===== src/rtl/uart_rx_gen.sv =====
// UART receiver: oversampled start/data/parity/stop framing with a
// one-entry output holding register, overrun flag and saturating error counters.
module uart_rx_gen #(
    parameter int DATA_W = 56,
    parameter int OVS    = 16,
    parameter int CNT_W  = 16
) (
    input  logic              clk,
    input  logic              rst,
    input  logic              sdata,
    input  logic              os_tick,
    input  logic              par_en,
    input  logic              par_type,
    input  logic              stop2,
    input  logic              err_cnt_clr,
    input  logic              pready,
    output logic [DATA_W-1:0] pdata,
    output logic              pvalid,
    output logic              par_err,
    output logic              frm_err,
    output logic              overrun,
    output logic [CNT_W-1:0]  par_err_count,
    output logic [CNT_W-1:0]  frm_err_count,
    output logic              busy
);

    localparam int TW = $clog2(OVS);
    localparam int BW = $clog2(DATA_W + 1);
    localparam logic [TW-1:0] T_S0  = TW'(OVS / 2 - 1);
    localparam logic [TW-1:0] T_S1  = TW'(OVS / 2);
    localparam logic [TW-1:0] T_MAJ = TW'(OVS / 2 + 1);
    localparam logic [TW-1:0] T_END = TW'(OVS - 1);

    typedef enum logic [2:0] {IDLE, START, DATA, PARITY, STOP} state_t;

    state_t            state_q, state_d;
    logic              sync1_q, sync1_d, sync2_q, sync2_d;
    logic              prev_q, prev_d;
    logic              brk_q, brk_d;
    logic [TW-1:0]     tick_q, tick_d;
    logic [BW-1:0]     bit_q, bit_d;
    logic              s0_q, s0_d, s1_q, s1_d;
    logic [DATA_W-1:0] shreg_q, shreg_d;
    logic              xacc_q, xacc_d;
    logic              pen_q, pen_d, ptype_q, ptype_d, stop2_q, stop2_d;
    logic              perr_q, perr_d, ferr_q, ferr_d;
    logic [DATA_W-1:0] pdata_q, pdata_d;
    logic              pvalid_q, pvalid_d;
    logic              par_err_q, par_err_d, frm_err_q, frm_err_d;
    logic              overrun_q, overrun_d;
    logic [CNT_W-1:0]  pcnt_q, pcnt_d, fcnt_q, fcnt_d;

    logic line, maj, at_maj, at_end, commit, commit_ferr, accept;

    // Next-state: synchroniser, framing FSM, output register and counters
    always_comb begin
        state_d   = state_q;
        sync1_d   = sdata;
        sync2_d   = sync1_q;
        prev_d    = prev_q;
        brk_d     = brk_q;
        tick_d    = tick_q;
        bit_d     = bit_q;
        s0_d      = s0_q;
        s1_d      = s1_q;
        shreg_d   = shreg_q;
        xacc_d    = xacc_q;
        pen_d     = pen_q;
        ptype_d   = ptype_q;
        stop2_d   = stop2_q;
        perr_d    = perr_q;
        ferr_d    = ferr_q;
        pdata_d   = pdata_q;
        pvalid_d  = pvalid_q;
        par_err_d = par_err_q;
        frm_err_d = frm_err_q;
        overrun_d = overrun_q;
        pcnt_d    = pcnt_q;
        fcnt_d    = fcnt_q;
        commit    = 1'b0;

        line        = sync2_q;
        maj         = (s0_q & s1_q) | (s0_q & line) | (s1_q & line);
        at_maj      = (tick_q == T_MAJ);
        at_end      = (tick_q == T_END);
        // Stop errors seen so far plus the stop bit being judged right now
        commit_ferr = ferr_q | ~maj;

        if (os_tick) begin
            prev_d = line;
            tick_d = at_end ? '0 : tick_q + TW'(1);
            if (tick_q == T_S0) s0_d = line;
            if (tick_q == T_S1) s1_d = line;

            case (state_q)
                IDLE: begin
                    tick_d = '0;
                    if (brk_q) begin
                        // After a break the line must go high before a new start
                        if (line) brk_d = 1'b0;
                    end else if (!line && prev_q) begin
                        state_d = START;
                        tick_d  = TW'(1);
                        bit_d   = '0;
                        xacc_d  = 1'b0;
                        perr_d  = 1'b0;
                        ferr_d  = 1'b0;
                        pen_d   = par_en;
                        ptype_d = par_type;
                        stop2_d = stop2;
                    end
                end
                START: begin
                    if (at_maj && maj) begin
                        state_d = IDLE;
                        tick_d  = '0;
                    end else if (at_end) begin
                        state_d = DATA;
                    end
                end
                DATA: begin
                    if (at_maj) begin
                        shreg_d = {maj, shreg_q[DATA_W-1:1]};
                        xacc_d  = xacc_q ^ maj;
                    end
                    if (at_end) begin
                        if (bit_q == BW'(DATA_W - 1)) begin
                            bit_d   = '0;
                            state_d = pen_q ? PARITY : STOP;
                        end else begin
                            bit_d = bit_q + BW'(1);
                        end
                    end
                end
                PARITY: begin
                    if (at_maj) perr_d = ((xacc_q ^ maj) != ptype_q);
                    if (at_end) begin
                        state_d = STOP;
                        bit_d   = '0;
                    end
                end
                STOP: begin
                    if (at_maj) begin
                        if (!maj) ferr_d = 1'b1;
                        // Commit mid-bit on the final stop so back-to-back frames fit
                        if (bit_q == BW'(stop2_q)) begin
                            commit  = 1'b1;
                            state_d = IDLE;
                            tick_d  = '0;
                            brk_d   = commit_ferr;
                        end
                    end
                    if (at_end) bit_d = bit_q + BW'(1);
                end
                default: state_d = IDLE;
            endcase
        end

        accept = commit && (!pvalid_q || pready);
        if (accept) begin
            pdata_d   = shreg_q;
            par_err_d = perr_q;
            frm_err_d = commit_ferr;
            pvalid_d  = 1'b1;
        end else begin
            if (commit) overrun_d = 1'b1;
            if (pvalid_q && pready) pvalid_d = 1'b0;
        end

        if (err_cnt_clr) begin
            overrun_d = 1'b0;
            pcnt_d    = '0;
            fcnt_d    = '0;
        end else if (commit) begin
            if (perr_q && pcnt_q != '1) pcnt_d = pcnt_q + CNT_W'(1);
            if (commit_ferr && fcnt_q != '1) fcnt_d = fcnt_q + CNT_W'(1);
        end
    end

    // State register with asynchronous reset
    always_ff @(posedge clk or posedge rst) begin
        if (rst) begin
            state_q   <= IDLE;
            sync1_q   <= 1'b1;
            sync2_q   <= 1'b1;
            prev_q    <= 1'b1;
            brk_q     <= 1'b0;
            tick_q    <= '0;
            bit_q     <= '0;
            s0_q      <= 1'b1;
            s1_q      <= 1'b1;
            shreg_q   <= '0;
            xacc_q    <= 1'b0;
            pen_q     <= 1'b0;
            ptype_q   <= 1'b0;
            stop2_q   <= 1'b0;
            perr_q    <= 1'b0;
            ferr_q    <= 1'b0;
            pdata_q   <= '0;
            pvalid_q  <= 1'b0;
            par_err_q <= 1'b0;
            frm_err_q <= 1'b0;
            overrun_q <= 1'b0;
            pcnt_q    <= '0;
            fcnt_q    <= '0;
        end else begin
            state_q   <= state_d;
            sync1_q   <= sync1_d;
            sync2_q   <= sync2_d;
            prev_q    <= prev_d;
            brk_q     <= brk_d;
            tick_q    <= tick_d;
            bit_q     <= bit_d;
            s0_q      <= s0_d;
            s1_q      <= s1_d;
            shreg_q   <= shreg_d;
            xacc_q    <= xacc_d;
            pen_q     <= pen_d;
            ptype_q   <= ptype_d;
            stop2_q   <= stop2_d;
            perr_q    <= perr_d;
            ferr_q    <= ferr_d;
            pdata_q   <= pdata_d;
            pvalid_q  <= pvalid_d;
            par_err_q <= par_err_d;
            frm_err_q <= frm_err_d;
            overrun_q <= overrun_d;
            pcnt_q    <= pcnt_d;
            fcnt_q    <= fcnt_d;
        end
    end

    assign pdata         = pdata_q;
    assign pvalid        = pvalid_q;
    assign par_err       = par_err_q;
    assign frm_err       = frm_err_q;
    assign overrun       = overrun_q;
    assign par_err_count = pcnt_q;
    assign frm_err_count = fcnt_q;
    assign busy          = (state_q != IDLE);

endmodule

===== config.mk =====
export PLATFORM = asap7
export DESIGN_NAME = uart_rx_gen
export DESIGN_NICKNAME = d
export VERILOG_FILES = /design/src/rtl/uart_rx_gen.sv
export SDC_FILE = /design/constraint.sdc
export NUM_CORES = 1
export LEC_CHECK = 0
export ABC_AREA = 1
export BUFFER_PORTS_ARGS = -buffer_cell BUFx4_ASAP7_75t_R
export CORE_MARGIN = 1.5
export CORE_UTILIZATION = 45
export CORNER = TC
export DETAILED_ROUTE_END_ITERATION = 16
export PLACE_DENSITY = 0.76
export SETUP_SLACK_MARGIN = 2.0
export SKIP_CTS_REPAIR_TIMING = 1
export SLEW_MARGIN = 20
export SYNTH_ARGS = -nofsm -noshare
export SYNTH_HDL_FRONTEND = slang
export SYNTH_SLANG_ARGS = --single-unit

===== constraint.sdc =====
# times in ps, capacitances in fF
create_clock -name clk -period 1582 [get_ports clk]
set_input_delay 79.1 -clock clk [delete_from_list [all_inputs] [get_ports clk]]
set_output_delay 79.1 -clock clk [all_outputs]
set_load 2 [all_outputs]

===== asap7_excerpts/config.mk =====
# From asap7/config.mk (excerpt)
# The design's config.mk overrides what is set with ?=.
export DONT_USE_CELLS          = *x1p*_ASAP7* *xp*_ASAP7*
export DONT_USE_CELLS          += SDF* ICG*
export IO_PLACER_H             ?= M4
export IO_PLACER_V             ?= M5
export PLACE_DENSITY ?= 0.60
export MIN_ROUTING_LAYER       ?= M2
export MIN_CLK_ROUTING_LAYER   ?= M4
export MAX_ROUTING_LAYER       ?= M7

===== asap7_excerpts/tech.lef =====
# From asap7/lef/asap7_tech_1x_201209.lef (excerpt)
LAYER M2
  TYPE ROUTING ;
  DIRECTION HORIZONTAL ;
  WIDTH 0.018 ;
  PITCH 0.045 0.036 ;
END M2
LAYER M3
  TYPE ROUTING ;
  DIRECTION VERTICAL ;
  PITCH 0.036 ;
  WIDTH 0.018 ;
END M3
LAYER M4
  TYPE ROUTING ;
  DIRECTION HORIZONTAL ;
  PITCH 0.048 ;
  WIDTH 0.024 ;
END M4
LAYER M5
  TYPE ROUTING ;
  DIRECTION VERTICAL ;
  PITCH 0.048 ;
  WIDTH 0.024 ;
END M5
LAYER M6
  TYPE ROUTING ;
  DIRECTION HORIZONTAL ;
  PITCH 0.064 ;
  WIDTH 0.032 ;
END M6
LAYER M7
  TYPE ROUTING ;
  DIRECTION VERTICAL ;
  PITCH 0.064 ;
  WIDTH 0.032 ;
  TYPE ROUTING ;
  DIRECTION VERTICAL ;
END M7
# From asap7/lef/asap7sc7p5t_28_R_1x_220121a.lef (excerpt)
SITE asap7sc7p5t
  CLASS CORE ;
  SIZE 0.054 BY 0.270 ;
END asap7sc7p5t

===== asap7_excerpts/setRC.tcl =====
# From asap7/setRC.tcl (excerpt)
# Resistance in kohm and capacitance in fF, per um of wire. Final timing uses extracted values instead.
set_layer_rc -layer M2 -resistance 4.62311E-02 -capacitance 1.84542E-01
set_layer_rc -layer M3 -resistance 3.63251E-02 -capacitance 1.53955E-01
set_layer_rc -layer M4 -resistance 2.03083E-02 -capacitance 1.89434E-01
set_layer_rc -layer M5 -resistance 1.93005E-02 -capacitance 1.71593E-01
set_layer_rc -layer M6 -resistance 1.18619E-02 -capacitance 1.76146E-01
set_layer_rc -layer M7 -resistance 1.25311E-02 -capacitance 1.47030E-01
set_wire_rc -signal -resistance 3.23151E-02 -capacitance 1.73323E-01
set_wire_rc -clock -resistance 5.13971E-02 -capacitance 1.44549E-01

===== asap7_excerpts/cells.lib =====
/* An excerpt, not the whole library; the values are those that the flow read. Cells: for some kinds
   of gate, the type with the most total area after synthesis (run 1). It also covers part of the
   worst setup path after layout (run 1). Delay tables are given for some arcs of that path, cut to
   the rows and columns near its slews and loads. Where several tables fit an arc's edges, the
   slowest sets its delay; tables that set no delay on this path are left out. Units and nominal
   conditions, the same in each file, are given once. Other cells, attributes and tables are
   omitted. */
/* asap7/lib/NLDM/asap7sc7p5t_AO_RVT_TT_nldm_211120.lib.gz */
library (asap7sc7p5t_AO_RVT_TT_nldm_211120) {
  delay_model : table_lookup;
  capacitive_load_unit (1,ff);
  leakage_power_unit : "1pW";
  time_unit : "1ps";
  voltage_unit : "1V";
  nom_temperature : 25;
  nom_voltage : 0.7;
  operating_conditions (PVT_0P7V_25C) {
    process : 1;
    temperature : 25;
    voltage : 0.7;
  }
  lu_table_template (delay_template_7x7_x1) {
    variable_1 : input_net_transition;
    variable_2 : total_output_net_capacitance;
  }
  cell (AO21x1_ASAP7_75t_R) {
    area : 0.08748;
    leakage_power () {
      value : 121.333;
    }
    pin (Y) {
      direction : output;
      function : "(A1 * A2) + (B)";
    }
    pin (A1) {
      direction : input;
      capacitance : 0.556025;
    }
    pin (A2) {
      direction : input;
      capacitance : 0.57002;
    }
    pin (B) {
      direction : input;
      capacitance : 0.570737;
    }
  }
  cell (AO21x2_ASAP7_75t_R) {
    area : 0.10206;
    pin (Y) {
      direction : output;
      function : "(A1 * A2) + (B)";
      timing () {
        related_pin : "B";
        timing_sense : positive_unate;
        timing_type : combinational;
        when : "(!A1 * A2)";
        cell_rise (delay_template_7x7_x1) {
          index_1 ("20, 40, 80");
          index_2 ("1.44, 2.88, 5.76");
          values ( \
            "20.6927, 23.9607, 29.9539", \
            "25.7721, 29.0122, 35.1681", \
            "32.6044, 36.0854, 42.1554" \
          );
        }
      }
    }
    pin (A1) {
      direction : input;
      capacitance : 0.556339;
    }
    pin (A2) {
      direction : input;
      capacitance : 0.5718;
    }
    pin (B) {
      direction : input;
      capacitance : 0.572446;
    }
  }
}
/* asap7/lib/NLDM/asap7sc7p5t_INVBUF_RVT_TT_nldm_220122.lib.gz */
library (asap7sc7p5t_INVBUF_RVT_TT_nldm_211120) {
  lu_table_template (delay_template_7x7_x1) {
    variable_1 : input_net_transition;
    variable_2 : total_output_net_capacitance;
  }
  cell (BUFx3_ASAP7_75t_R) {
    area : 0.08748;
    pin (Y) {
      direction : output;
      function : "A";
      timing () {
        related_pin : "A";
        timing_sense : positive_unate;
        timing_type : combinational;
        cell_fall (delay_template_7x7_x1) {
          index_1 ("80, 160");
          index_2 ("23.04, 46.08, 92.16");
          values ( \
            "63.009, 88.0221, 137.98", \
            "75.8811, 100.929, 150.946" \
          );
        }
      }
    }
    pin (A) {
      direction : input;
      capacitance : 0.62959;
    }
  }
}
/* asap7/lib/NLDM/asap7sc7p5t_SEQ_RVT_TT_nldm_220123.lib */
library (asap7sc7p5t_SEQ_RVT_TT_nldm_220123) {
  lu_table_template (delay_template_7x7) {
    variable_1 : input_net_transition;
    variable_2 : total_output_net_capacitance;
  }
  cell (DFFASRHQNx1_ASAP7_75t_R) {
    area : 0.37908;
    leakage_power () {
      value : 288.555;
    }
    pin (QN) {
      direction : output;
      function : "IQN";
      timing () {
        related_pin : "CLK";
        timing_sense : non_unate;
        timing_type : rising_edge;
        cell_fall (delay_template_7x7) {
          index_1 ("10, 20");
          index_2 ("1.44, 2.88, 5.76");
          values ( \
            "59.8579, 68.9454, 82.3745", \
            "63.2169, 72.3062, 85.7377" \
          );
        }
      }
    }
    pin (CLK) {
      direction : input;
      capacitance : 0.462899;
    }
    pin (D) {
      direction : input;
      capacitance : 0.561679;
    }
    pin (RESETN) {
      direction : input;
      capacitance : 0.73979;
    }
    pin (SETN) {
      direction : input;
      capacitance : 1.07945;
    }
    ff (IQN,IQNN) {
      clear : "!SETN";
      clocked_on : "CLK";
      next_state : "!D";
      preset : "!RESETN";
    }
  }
}
/* asap7/lib/NLDM/asap7sc7p5t_SIMPLE_RVT_TT_nldm_211120.lib.gz */
library (asap7sc7p5t_SIMPLE_RVT_TT_nldm_211120) {
  lu_table_template (delay_template_7x7_x1) {
    variable_1 : input_net_transition;
    variable_2 : total_output_net_capacitance;
  }
  cell (AND2x4_ASAP7_75t_R) {
    area : 0.1458;
    pin (Y) {
      direction : output;
      function : "(A * B)";
      timing () {
        related_pin : "B";
        timing_sense : positive_unate;
        timing_type : combinational;
        cell_fall (delay_template_7x7_x1) {
          index_1 ("20, 40");
          index_2 ("23.04, 46.08, 92.16, 184.32");
          values ( \
            "41.4438, 60.4536, 98.0235, 173.079", \
            "48.0821, 66.9339, 104.49, 179.53" \
          );
        }
      }
    }
    pin (A) {
      direction : input;
      capacitance : 1.02282;
    }
    pin (B) {
      direction : input;
      capacitance : 0.986417;
    }
  }
  cell (NAND2x2_ASAP7_75t_R) {
    area : 0.1458;
    pin (Y) {
      direction : output;
      function : "(!A) + (!B)";
      timing () {
        related_pin : "A";
        timing_sense : negative_unate;
        timing_type : combinational;
        cell_rise (delay_template_7x7_x1) {
          index_1 ("40, 80");
          index_2 ("1.44, 2.88, 5.76, 11.52");
          values ( \
            "21.1904, 25.2834, 32.0861, 43.7188", \
            "28.903, 34.6813, 43.8463, 58.3173" \
          );
        }
      }
    }
    pin (A) {
      direction : input;
      capacitance : 1.92205;
    }
    pin (B) {
      direction : input;
      capacitance : 2.03952;
    }
  }
  cell (NOR2x1_ASAP7_75t_R) {
    area : 0.08748;
    leakage_power () {
      value : 82.0628;
    }
    pin (Y) {
      direction : output;
      function : "(!A * !B)";
    }
    pin (A) {
      direction : input;
      capacitance : 1.00136;
    }
    pin (B) {
      direction : input;
      capacitance : 1.01718;
    }
  }
  cell (NOR2x2_ASAP7_75t_R) {
    area : 0.1458;
    pin (Y) {
      direction : output;
      function : "(!A * !B)";
      timing () {
        related_pin : "B";
        timing_sense : negative_unate;
        timing_type : combinational;
        cell_fall (delay_template_7x7_x1) {
          index_1 ("40, 80");
          index_2 ("2.88, 5.76");
          values ( \
            "19.7415, 26.3428", \
            "26.1443, 35.2838" \
          );
        }
      }
    }
    pin (A) {
      direction : input;
      capacitance : 1.93079;
    }
    pin (B) {
      direction : input;
      capacitance : 2.05083;
    }
  }
}

; Cells and area after synthesis (run 1), for the excerpt's cell types
[synth_cells_by_type]
columns = cell, n, total_area_um2
row1 = DFFASRHQNx1, 173, 65.581
row2 = NOR2x1, 158, 13.822
row3 = AO21x1, 97, 8.486
row4 = AO21x2, 36, 3.674
row5 = NOR2x2, 6, 0.875
row6 = BUFx3, 7, 0.612
row7 = NAND2x2, 2, 0.292
row8 = AND2x4, 1, 0.146
row9 = other types (24), 463, 38.025
row10 = all cells, 943, 131.512

; Worst setup path after layout (run 1), arc by arc
; Loads are pin plus wire capacitance. Wire resistance can move a delay away from a plain table lookup.
[layout_path_start]
path_type = register to register
launch_clock_arrival_ps = 84.1
[layout_path_arcs]
columns = cell, pins, edge_in_out, wire_delay_in_ps, input_transition_ps, fanout, load_fF, cell_delay_ps, t_out_ps
row1 = DFFASRHQNx1, CLK to QN, rise to fall, 0.0, 18.4, 5, 4.96, 81.3, 165.3
row2 = NAND2x2, A to Y, fall to rise, 0.3, 54.0, 4, 5.58, 35.5, 201.1
row3 = NOR2x2, B to Y, rise to fall, 0.6, 40.5, 4, 5.18, 24.8, 226.6
row4 = NAND3x2, B to Y, fall to rise, 0.6, 35.7, 4, 6.23, 33.3, 260.5
row5 = NOR2x2, B to Y, rise to fall, 1.1, 43.6, 4, 3.75, 22.2, 283.8
row6 = AND2x4, B to Y, fall to fall, 0.2, 24.3, 65, 59.05, 53.5, 337.5
row7 = BUFx3, A to Y, fall to fall, 30.5, 149.6, 52, 46.90, 87.0, 454.9
row8 = NOR2x1, B to Y, fall to rise, 20.9, 141.2, 1, 0.70, 23.8, 499.6
row9 = AO21x2, B to Y, rise to rise, 0.0, 31.8, 1, 0.60, 21.8, 521.5
[layout_capture]
arrival_time_ps = 521.5
t_required_ps = 1645.8
slack_ps = 1124.3

==> results of run 1 <==
[sequential cells by signal, summed over array words and instances (netlist names), 3 cells and up]
name / flops
pdata: 56
tick_q: 4
bit_q: 6
shreg_q: 56
par_err_count: 16
state_q: 3
frm_err_count: 16
[final cells by class]
| class | count | area [um^2] |
|---|---|---|
| Fill cell | 1509 | 129 |
| Sequential cell | 173 | 65.6 |
| Multi-Input combinational cell | 544 | 53.8 |
| Timing Repair Buffer | 111 | 11.8 |
| Inverter | 189 | 8.37 |
| Tie cell | 173 | 7.57 |
| Clock buffer | 21 | 4.02 |
| Tap cell | 124 | 3.62 |
| Clock inverter | 11 | 1.81 |
[power groups by stage]
stage	Clock [mW]	Sequential, mW	Combinational (mW)
after floorplan	0	0.151	0.0853
final	0.109	0.150	0.0981
after global placement	0	0.152	0.0963
after CTS	0.111	0.150	0.0981
after detailed placement	0	0.153	0.0977
after global routing	0.115	0.151	0.104
[routing by layer]
layer | vias to the layer above | share of wire (%) | track usage, %
M2 | 4448 | 39 | 15.1
M6 | 0 | 0 | 0
M1 | 3226 | - | -
M5 | 0 | 2.8 | 1.77
M7 | - | 0 | 0
M3 | 346 | 51 | 13.7
M4 | 85 | 7.1 | 1.85
[logic make-up (layout without fill, tap and decap cells)]
logic type | Yosys count | in the layout | share of synthesized area [%]
buf+inv | 225 | 332 | 9.18
fa+ha+maj | 1 | 1 | 0.0998
other cells | 1 | 173 | 0.0333
compound gates | 201 | 201 | 15.2
flops | 173 | 173 | 49.9
xor+xnor | 21 | 21 | 2.56
simple gates | 321 | 321 | 23.0
[path summary, 6_finish.rpt]
| kind | start | endpoint | slack, ps |
|---|---|---|---|
| setup / recovery | state_q[1] | pdata[39] | 1124 |
| hold / removal | rst | frm_err_count[12] | 12 |
| setup reg to reg | state_q[1] | pdata[39] | 1124 |
| hold reg to reg | sync1_q | line | 48 |
| max in group asynchronous | rst | pdata[20] | 1430 |
| min in group clk | stop2 | stop2_q | 17 |
[through the flow]
stage          utilization [%]  power [mW]  std cells  worst slack, ps  hold slack [ps]
2_1_floorplan                -       0.237       1115              839             46.6
3_3_place_gp              52.4       0.249       1308             1147             47.4
3_5_place_dp              52.6       0.250       1312             1131             49.1
4_1_cts                   54.6       0.359       1344             1139            -1.11
5_1_grt                   54.8       0.370       1346             1103             8.08
6_report                  54.8       0.357       1346             1124             11.6
[cells in the final DEF, fill, tap and decap left out, drive strengths merged]
master     count
OAI21         45
OR2            3
DFFASRHQN    173
MAJ            1
OR4            2
CKINVDC        3
NOR3           6
NOR2         164
OR3           14
OA21           6
AND2          11
INV          197
AND3          14
NAND3         13
TIEHI        173
NAND2         94
AOI21         16
AO221          1
XOR2          18
BUF          132
AO21         133
XNOR2          3
[worst reg2reg max path, stage by stage, from the launching register on]
cell and delay (ps):
DFFASRHQNx1 81, NAND2x2 36, NOR2x2 25, NAND3x2 34
NOR2x2 23, AND2x4 54, BUFx3 117, NOR2x1 45
AO21x2 22
==> impl_results.md, run 1 <==
* Instance area at placement at about 150 um^2
* Total track usage at approximately 6.6%
* Async set-or-reset flop fraction in the synthesized netlist at 100%
* Starting utilization of the core area at between 40% and 50%
* Clock latency on the worst-skew pair at 90 ps
* Top post-synthesis cells by count: INVx1, DFFASRHQNx1, NOR2x1
* Outcome: completed
* Setup repair after global routing missed its margin: false
* Max FO, Critical Path at 65
* Number of distinct standard cells referenced by the synthesized netlist at 32
* Clock-pin slew on the worst setup and hold paths at between 15 and 20 ps
* Sequential-to-total area share from yosys stat at roughly 50%
* Net switching power at around 0.12 mW
* Slowest Stage Delay on Critical Path at just under 90 ps
* Die height at about 20 um
* Area grow syn2layout at 19.1%
* Hold violation total from the final report at 0
* Timing-limited maximum frequency at ~2200 MHz
* TritonCTS clock tree: done
* Post-detailed-route count of antenna-violating nets at 0
* Critical path buffers and inverters at 1
* Count of inserted antenna diode cells at 0
* Wire length on M3 at between 1000 and 1500 um
* Row count at slightly above 60
* Area fraction of the dominant cell type after synthesis at between 40% and 50%
* Routed wl M4 at 152 um
* CP Capture Type: flop
* Synthesis Warnings at 1
* Total wire length after detailed routing at 2160 um
* Peak VDD IR at ~0.0010 V
* First-pass detailed-route iteration total at 4
* Clk sink count at around 170
* Max Cap Viol at 0
* Internal cell power at ~0.23 mW
* Crit path DAT at 522 ps
* Number of port buffers at ~100
* Min-Delay Path Class: in -> async
* Vias in the first global route at approximately 7600
* Final Cycle Share at about 29%
* Post-route clock skew at about 12 ps
* Critical path data required time at around 1600 ps
* Share of total power consumed by net switching at between 30% and 40%
* Combinational share of power at about 28%
* Global route total overflow at 0
* Slew at the pin closest to its max-slew limit at 208 ps
* Max-slew violations at 0
* Top delay family on crit path: simple AND/OR/NAND/NOR gates
* Iteration-0 DRC Markers at roughly 280
* Rel. slew slack at between 30% and 40%
* Wire length on M2 at about 840 um
* Proportion of power drawn by flip-flops and latches at a little over two fifths
* DIE AREA at 404 um^2
* Cell chosen for the clock root: BUFx4
* DRC Markers at 0
* Primary flip-flop cell chosen by synthesis mapping: DFFASRHQNx1
* Largest area contributor in the synthesized netlist: DFFASRHQNx1
* Post-synthesis instance area at roughly 130 um^2
* Num ports at ~100
* Top cells by area in the synthesized netlist: DFFASRHQNx1, NOR2x1, AO21x1
* Part of the power in the clock network at about 31%
* Largest net degree at the start of global routing at 88
* Worst Path Class, Setup: reg -> reg
* Synthesized area per cell at 0.139 um^2
* Type of element launching the critical path: flop
* Crit path time final at ~460 ps
* DR vias at 8105
* Routed WL per cell at roughly 1.6 um
* Chain of cells forming the critical path: NAND2x2 -> NOR2x2 -> NAND3x2 -> NOR2x2 -> AND2x4 -> BUFx3 -> NOR2x1 -> AO21x2
* RD Place Congestion at between 0.5 and 0.6
* Vias per std cell at around 6
* Max clock buf depth at 2
* Global-route wire length before repair at around 3600 um
* Deepest level of the CTS H-tree at 4
* TritonCTS Buffers at 17
* Summed negative setup slack over all endpoints at 0 ps
* Flip-flop and latch count after synthesis at about 170
* Total Nets Final at ~1200
* Detailed placement HPWL at 1580 um
* Setup-violating endpoint count in the final report at 0
* Cell at the slowest stage of the critical path: BUFx3
* Power density cells at 2280 nW/um^2
* Share of post-route cells with drive strength above 1 at a little under a fifth
* Length in cells of the worst reg-to-reg path at 8
* Non-Filler Cell Area, Final at approximately 160 um^2
* Area of the placeable core at ~290 um^2
* Mapped Cells at 943
* Chip width at about 20 um
* Leading cell type by number of instances after synthesis: INVx1
* CP most frequent cell: NOR2x2
* Leakage power total at about 130 nW
* Critical path depth at 8
Power figures use the tool's default switching activity.
==> run 2: changes to the inputs <==
- ABC_AREA: 1 -> 0
- PLACE_DENSITY: 0.76 -> 0.77
- clock period: 1582 -> 447 ps (I/O delays scaled with it)
==> run 2 against run 1 <==
Compared with the run above:
- critical path type unchanged
- routed wire length shrank 2.6%
- the run now ends with negative hold slack unresolved
- synthesized area down 7.6%
- sequential share of layout area rose by 2.5 points
- clock power grew to 3.5 times the previous value
- non-clock buffer count rose by 22
- worst setup slack lost 1100 ps
- combinational power rose by 94%
- utilization increased by 0.75 points
- highest routed layer unchanged
==> impl_results.md, run 2 <==
* Global route total overflow at 0
* Iteration-0 DRC Markers at approximately 180
* Row count at 60
* Critical path data required time at between 500 and 600 ps
* Non-Filler Cell Area, Final at between 100 and 150 um^2
* DRC Markers at 0
* Smallest setup slack after layout at 57.6 ps
* Async set-or-reset flop fraction in the synthesized netlist at 100%
* Global-route wire length before repair at approximately 3500 um
* Most used cells in the layout excluding fill and tap cells: DFFASRHQNx1, TIEHIx1, AND2x2, AOI21x1, INVx1
* Vias in the first global route at between 6000 and 7000
* Reg2Reg Launch Point: frm_err_count[1]
* Summed negative setup slack over all endpoints at 0 ps
* TritonCTS Buffers at 17
* Post-detailed-route count of antenna-violating nets at 0
* Vias per std cell at about 6.4
* Synthesis Warnings at 1
* Deepest level of the CTS H-tree at 4
* Top post-synthesis cells by count: DFFASRHQNx1, AND2x2, AOI21x1, INVx1, BUFx2
* Total track usage at under 10%
* Slew at the pin closest to its max-slew limit at 252 ps
* Area fraction of the dominant cell type after synthesis at roughly 54%
* Worst Path Class, Setup: reg -> reg
* Crit path time final at 389 ps
* Critical path buffers and inverters at 0
* Share of post-route cells with drive strength above 1 at roughly a third
* Crit path DAT at 458 ps
* Clk sink count at around 170
* Total wire length after detailed routing at between 2000 and 2500 um
* Final cell count without fillers at 1206
* Leading cell type by number of instances after synthesis: DFFASRHQNx1
* Clock latency on the worst-skew pair at about 84 ps
* Max Cap Viol at 0
* Area of the placeable core at around 270 um^2
* First-pass detailed-route iteration total at 4
* Peak VDD IR at 0.00276 V
* Slowest Stage Delay on Critical Path at about 81 ps
* Clock-pin slew on the worst setup and hold paths at ~17 ps
* DIE AREA at 378 um^2
* Cell chosen for the clock root: BUFx4
* Num ports at a little over 100
* Area grow syn2layout at 21.6%
* Largest net degree at the start of global routing at slightly below 80
* TritonCTS clock tree: done
* Total Nets Final at between 1000 and 1500
* Power density cells at between 6000 and 7000 nW/um^2
* DR vias at 7736
* Number of port buffers at roughly 100
* Routed WL per cell at between 1.5 and 2 um
* Mapped Cells at 790
* Setup-violating endpoint count in the final report at 0
* Final Cycle Share at 87.1%
* Max clock buf depth at 2
* Die height at 19.4 um
* CP Capture Type: flop
* Detailed placement HPWL at ~1500 um
* Instance area at placement at 141 um^2
* Crit. Startpoint: frm_err_count[1]
* Max-slew violations at 0
* Top delay family on crit path: simple AND/OR/NAND/NOR gates
* Overall power at 1.02 mW
* CP most frequent cell: OR5x1
* RD Place Congestion at ~0.55
* Flip-flop and latch count after synthesis at 173
* Starting utilization of the core area at around 46%
* Final worst hold slack at -3.96 ps
* Failing checks: negative hold slack
* Count of inserted antenna diode cells at 0
* Chip width at 19.4 um
* Chain of cells forming the critical path: OR5x1 -> OR4x1 -> OR5x1 -> NAND2x2 -> XNOR2x2 -> AND2x2
* Sequential-to-total area share from yosys stat at about 54%
* Number of distinct standard cells referenced by the synthesized netlist at 33
* Timing-limited maximum frequency at between 2000 and 3000 MHz
* Type of element launching the critical path: flop
* Max FO, Critical Path at 11
* Leakage power total at around 130 nW
* Outcome: complete, but fails checks
* Largest area contributor in the synthesized netlist: DFFASRHQNx1
* Cell at the slowest stage of the critical path: DFFASRHQNx1
* Rel. slew slack at 21.1%
* Synthesized area per cell at 0.154 um^2
* Hold violation total from the final report at 3
* Post-synthesis instance area at ~120 um^2
* Setup WS pre-CTS at between 50 and 60 ps
* Filler Cell Count at roughly 1400
* Setup repair after global routing missed its margin: false
* Post-route clock skew at 5.63 ps
* Cell total after placement at roughly 1200
* Min-Delay Path Class: in -> async
* Top cells by area in the synthesized netlist: DFFASRHQNx1, AOI21x1, AND2x2
* Final core utilization at a little under three fifths
* Primary flip-flop cell chosen by synthesis mapping: DFFASRHQNx1
==> run 2: cell count changes after synthesis, sizes merged, moves of 69 or more <==
| cell | delta |
|---|---|
| AO21 | -123 |
| NOR2 | -153 |
| AOI21 | +103 |
| NAND2 | -79 |
| AND2 | +118 |
| INV | -69 |
==> run 2: worst register-to-register path, delay by kind of cell, from the launching register on <==
| family | cells | stage delay, ps |
|---|---|---|
| XOR/XNOR | 1 | 35 |
| flip-flops | 1 | 81 |
| AND/OR/NAND/NOR | 5 | 257 |
==> run 2: cell families after synthesis <==
family / synth area share (%)
flops: 54.0
xor+xnor: 2.24
fa+ha+maj: 0.108
other cells: 0.0360
compound gates: 17.5
simple gates: 19.3
buf+inv: 6.88
==> run 2: area by class of cell <==
type	instances	area, um^2	area share (%)
flip-flops and latches	173	65.6	44.4
multi-input cells	456	47.5	32.2
repair buffers	133	13.0	8.82
tie cells	173	7.57	5.12
inverters	120	5.31	3.59
clock buffers	24	4.42	2.99
well taps	120	3.50	2.37
clock inverters	7	0.846	0.572
==> run 2: where the power goes <==
group	internal (mW)	switching [mW]
logic	0.0889	0.101
clock network	0.207	0.171
registers	0.410	0.0458
total	0.706	0.318
==> run 2: per-layer routing <==
metal	share of wire [%]	GRT usage, %	vias up	wire length (um)
M2	39	15.6	4335	811
M5	2.3	1.45	0	48
M7	0	0	-	0
M1	-	-	2951	-
M6	0	0	0	0
M4	6.7	1.89	83	141
M3	52	14.0	367	1100
==> run 2: final timing paths <==
kind,end,slack [ps],depth (start not counted)
worst max-delay path,frm_err_count[0],58,6
worst min-delay path,par_err_count[6],-4,4
worst max register to register,frm_err_count[0],58,6
worst min register to register,line,46,1
max in group asynchronous,pdata[51],263,5
min in group clk,pvalid,8,5
==> run 3: changes to the inputs <==
--- a/config.mk
+++ b/config.mk
@@ -10,6 +10,6 @@
 export CORE_MARGIN = 1.5
-export CORE_UTILIZATION = 45
+export CORE_UTILIZATION = 30
 export CORNER = TC
 export DETAILED_ROUTE_END_ITERATION = 16
-export PLACE_DENSITY = 0.77
+export PLACE_DENSITY = 0.59
 export SETUP_SLACK_MARGIN = 2.0
--- a/constraint.sdc
+++ b/constraint.sdc
@@ -4,2 +4,2 @@
 set_output_delay 22.35 -clock clk [all_outputs]
-set_load 2 [all_outputs]
+set_load 5 [all_outputs]
==> run 3 against run 2 <==
Compared with the run above:
- highest routed layer unchanged
- clock power up 3%
- total power increased by 1.4%
- combinational power up 2%
- fmax down 1.1%
- sequential power about the same
- largest cell class unchanged
- the run now ends clean
- hold slack better by 12 ps
- non-clock buffer count grew 6
==> impl_results.md, run 3 (synthesized netlist as in run 2, its figures left out) <==
* Max-slew violations at 0
* Clk sink count at roughly 170
* Final Cycle Share at 88.1%
* Outcome: completed
* Total wire length after detailed routing at around 2300 um
* Worst Path Class, Setup: reg -> reg
* Starting utilization of the core area at between 30% and 40%
* Final cell count without fillers at ~1200
* Min-Delay Path Class: in -> reg
* Peak VDD IR at between 0.002 and 0.0025 V
* Total track usage at approximately 5.3%
* Rel. slew slack at a little under two fifths
* Critical path data required time at just over 500 ps
* Cell at the slowest stage of the critical path: DFFASRHQNx1
* Detailed placement HPWL at between 1500 and 2000 um
* Routed WL per cell at between 1.5 and 2 um
* Clock latency on the worst-skew pair at 88 ps
* Most used cells in the layout excluding fill and tap cells: DFFASRHQNx1, TIEHIx1, AND2x2, AOI21x1, INVx1
* Die height at roughly 23 um
* Setup-violating endpoint count in the final report at 0
* Max clock buf depth at 2
* Hold violation total from the final report at 0
* Cell chosen for the clock root: BUFx4
* Chip width at around 23 um
* RD Place Congestion at ~0.53
* Type of element launching the critical path: flop
* Cell total after placement at around 1200
* Total Nets Final at between 1000 and 1500
* CP most frequent cell: OR5x1
* First-pass detailed-route iteration total at 4
* Post-detailed-route count of antenna-violating nets at 0
* Timing-limited maximum frequency at 2540 MHz
* Num ports at 102
* DRC Markers at 0
* TritonCTS clock tree: done
* Number of port buffers at 101
* CP Capture Type: flop
* Leakage power total at 131 nW
* Setup repair after global routing missed its margin: false
* Summed negative setup slack over all endpoints at 0 ps
* Top delay family on crit path: simple AND/OR/NAND/NOR gates
* Critical path buffers and inverters at 0
* Share of post-route cells with drive strength above 1 at 33.6%
* Area of the placeable core at 401 um^2
* Global-route wire length before repair at ~3700 um
* Slowest Stage Delay on Critical Path at between 80 and 90 ps
* Vias per std cell at between 6 and 7
* Power density cells at 6960 nW/um^2
* Post-route clock skew at approximately 6.2 ps
* Max Cap Viol at 0
* TritonCTS Buffers at 17
* Chain of cells forming the critical path: OR5x1 -> OR4x1 -> OR5x1 -> NAND2x2 -> XNOR2x2 -> AND2x2
* Vias in the first global route at between 7000 and 8000
* Area grow syn2layout at 22.7%
* Row count at between 70 and 80
* Crit path DAT at approximately 470 ps
* Max FO, Critical Path at 11
* Global route total overflow at 0
* Deepest level of the CTS H-tree at 4
* Iteration-0 DRC Markers at roughly 170
* Clock-pin slew on the worst setup and hold paths at between 15 and 20 ps
* DR vias at approximately 7900
* DIE AREA at 535 um^2
* Slew at the pin closest to its max-slew limit at roughly 200 ps
* Crit path time final at 394 ps
* Largest net degree at the start of global routing at 73
* Count of inserted antenna diode cells at 0
[run 3: cell types whose count changed in the layout (fill, tap and decap cells not counted)]
cell and change:
BUFx10 +2, BUFx2 +2, BUFx3 +3, BUFx6f -1
BUFx8 -2, CKINVDCx5p33 -1, INVx4 -1, INVx5 +3
INVx6 +2
[run 3: routing by layer]
| metal | wire length (um) | global-route usage [%] | vias to the layer above | part of all wire [%] |
|---|---|---|---|---|
| M5 | 69 | 1.84 | 0 | 3.0 |
| M7 | 0 | 0 | - | 0 |
| M4 | 134 | 1.64 | 85 | 5.8 |
| M2 | 900 | 11.6 | 4533 | 39 |
| M1 | - | - | 2964 | - |
| M3 | 1190 | 10.8 | 301 | 52 |
| M6 | 0 | 0 | 0 | 0 |
[run 3: final timing paths]
| path | startpoint | endpoint | slack, ps | cells past startpoint |
|---|---|---|---|---|
| worst min register to register | sync1_q | line | 46 | 1 |
| min in group asynchronous | rst | par_err | 11 | 5 |
| worst max register to register | frm_err_count[1] | frm_err_count[0] | 53 | 6 |
| worst max-delay path | frm_err_count[1] | frm_err_count[0] | 53 | 6 |
| max in group asynchronous | rst | shreg_q[34] | 304 | 6 |
| worst min-delay path | os_tick | tick_q[1] | 8 | 5 |
[run 3: layout make-up]
cell class / instances / area [um^2]
multi-input cells: 456 / 47.5
inverters: 120 / 5.32
tie cells: 173 / 7.57
clock inverters: 10 / 0.962
fillers: 1974 / 252
clock buffers: 22 / 4.20
well taps: 148 / 4.32
repair buffers: 139 / 13.6
flip-flops and latches: 173 / 65.6
[run 3: power breakdown]
part	internal (mW)	switching [mW]
clock network	0.204	0.184
registers	0.410	0.0457
logic	0.0907	0.104
[run 3: worst register-to-register path: stages (launching register included)]
cell and delay [ps]:
DFFASRHQNx1 82, OR5x1 58, OR4x1 56, OR5x1 80, NAND2x2 47, XNOR2x2 36, AND2x2 19
[run 3: through the flow]
| stage | setup slack [ps] | cell area (um^2) | hold slack, ps | total power [mW] | util [%] |
|---|---|---|---|---|---|
| after global placement | 58.7 | 142 | 35.1 | 0.651 | 35.3 |
| after global routing | 41.4 | 149 | 0.563 | 1.07 | 37.1 |
| after CTS | 55.4 | 147 | -64.1 | 1.04 | 36.6 |
| after detailed placement | 55.0 | 142 | 35.0 | 0.652 | 35.3 |
| final | 53.2 | 149 | 8.11 | 1.04 | 37.1 |
| after floorplan | 90.5 | 129 | 12.0 | 0.633 | - |
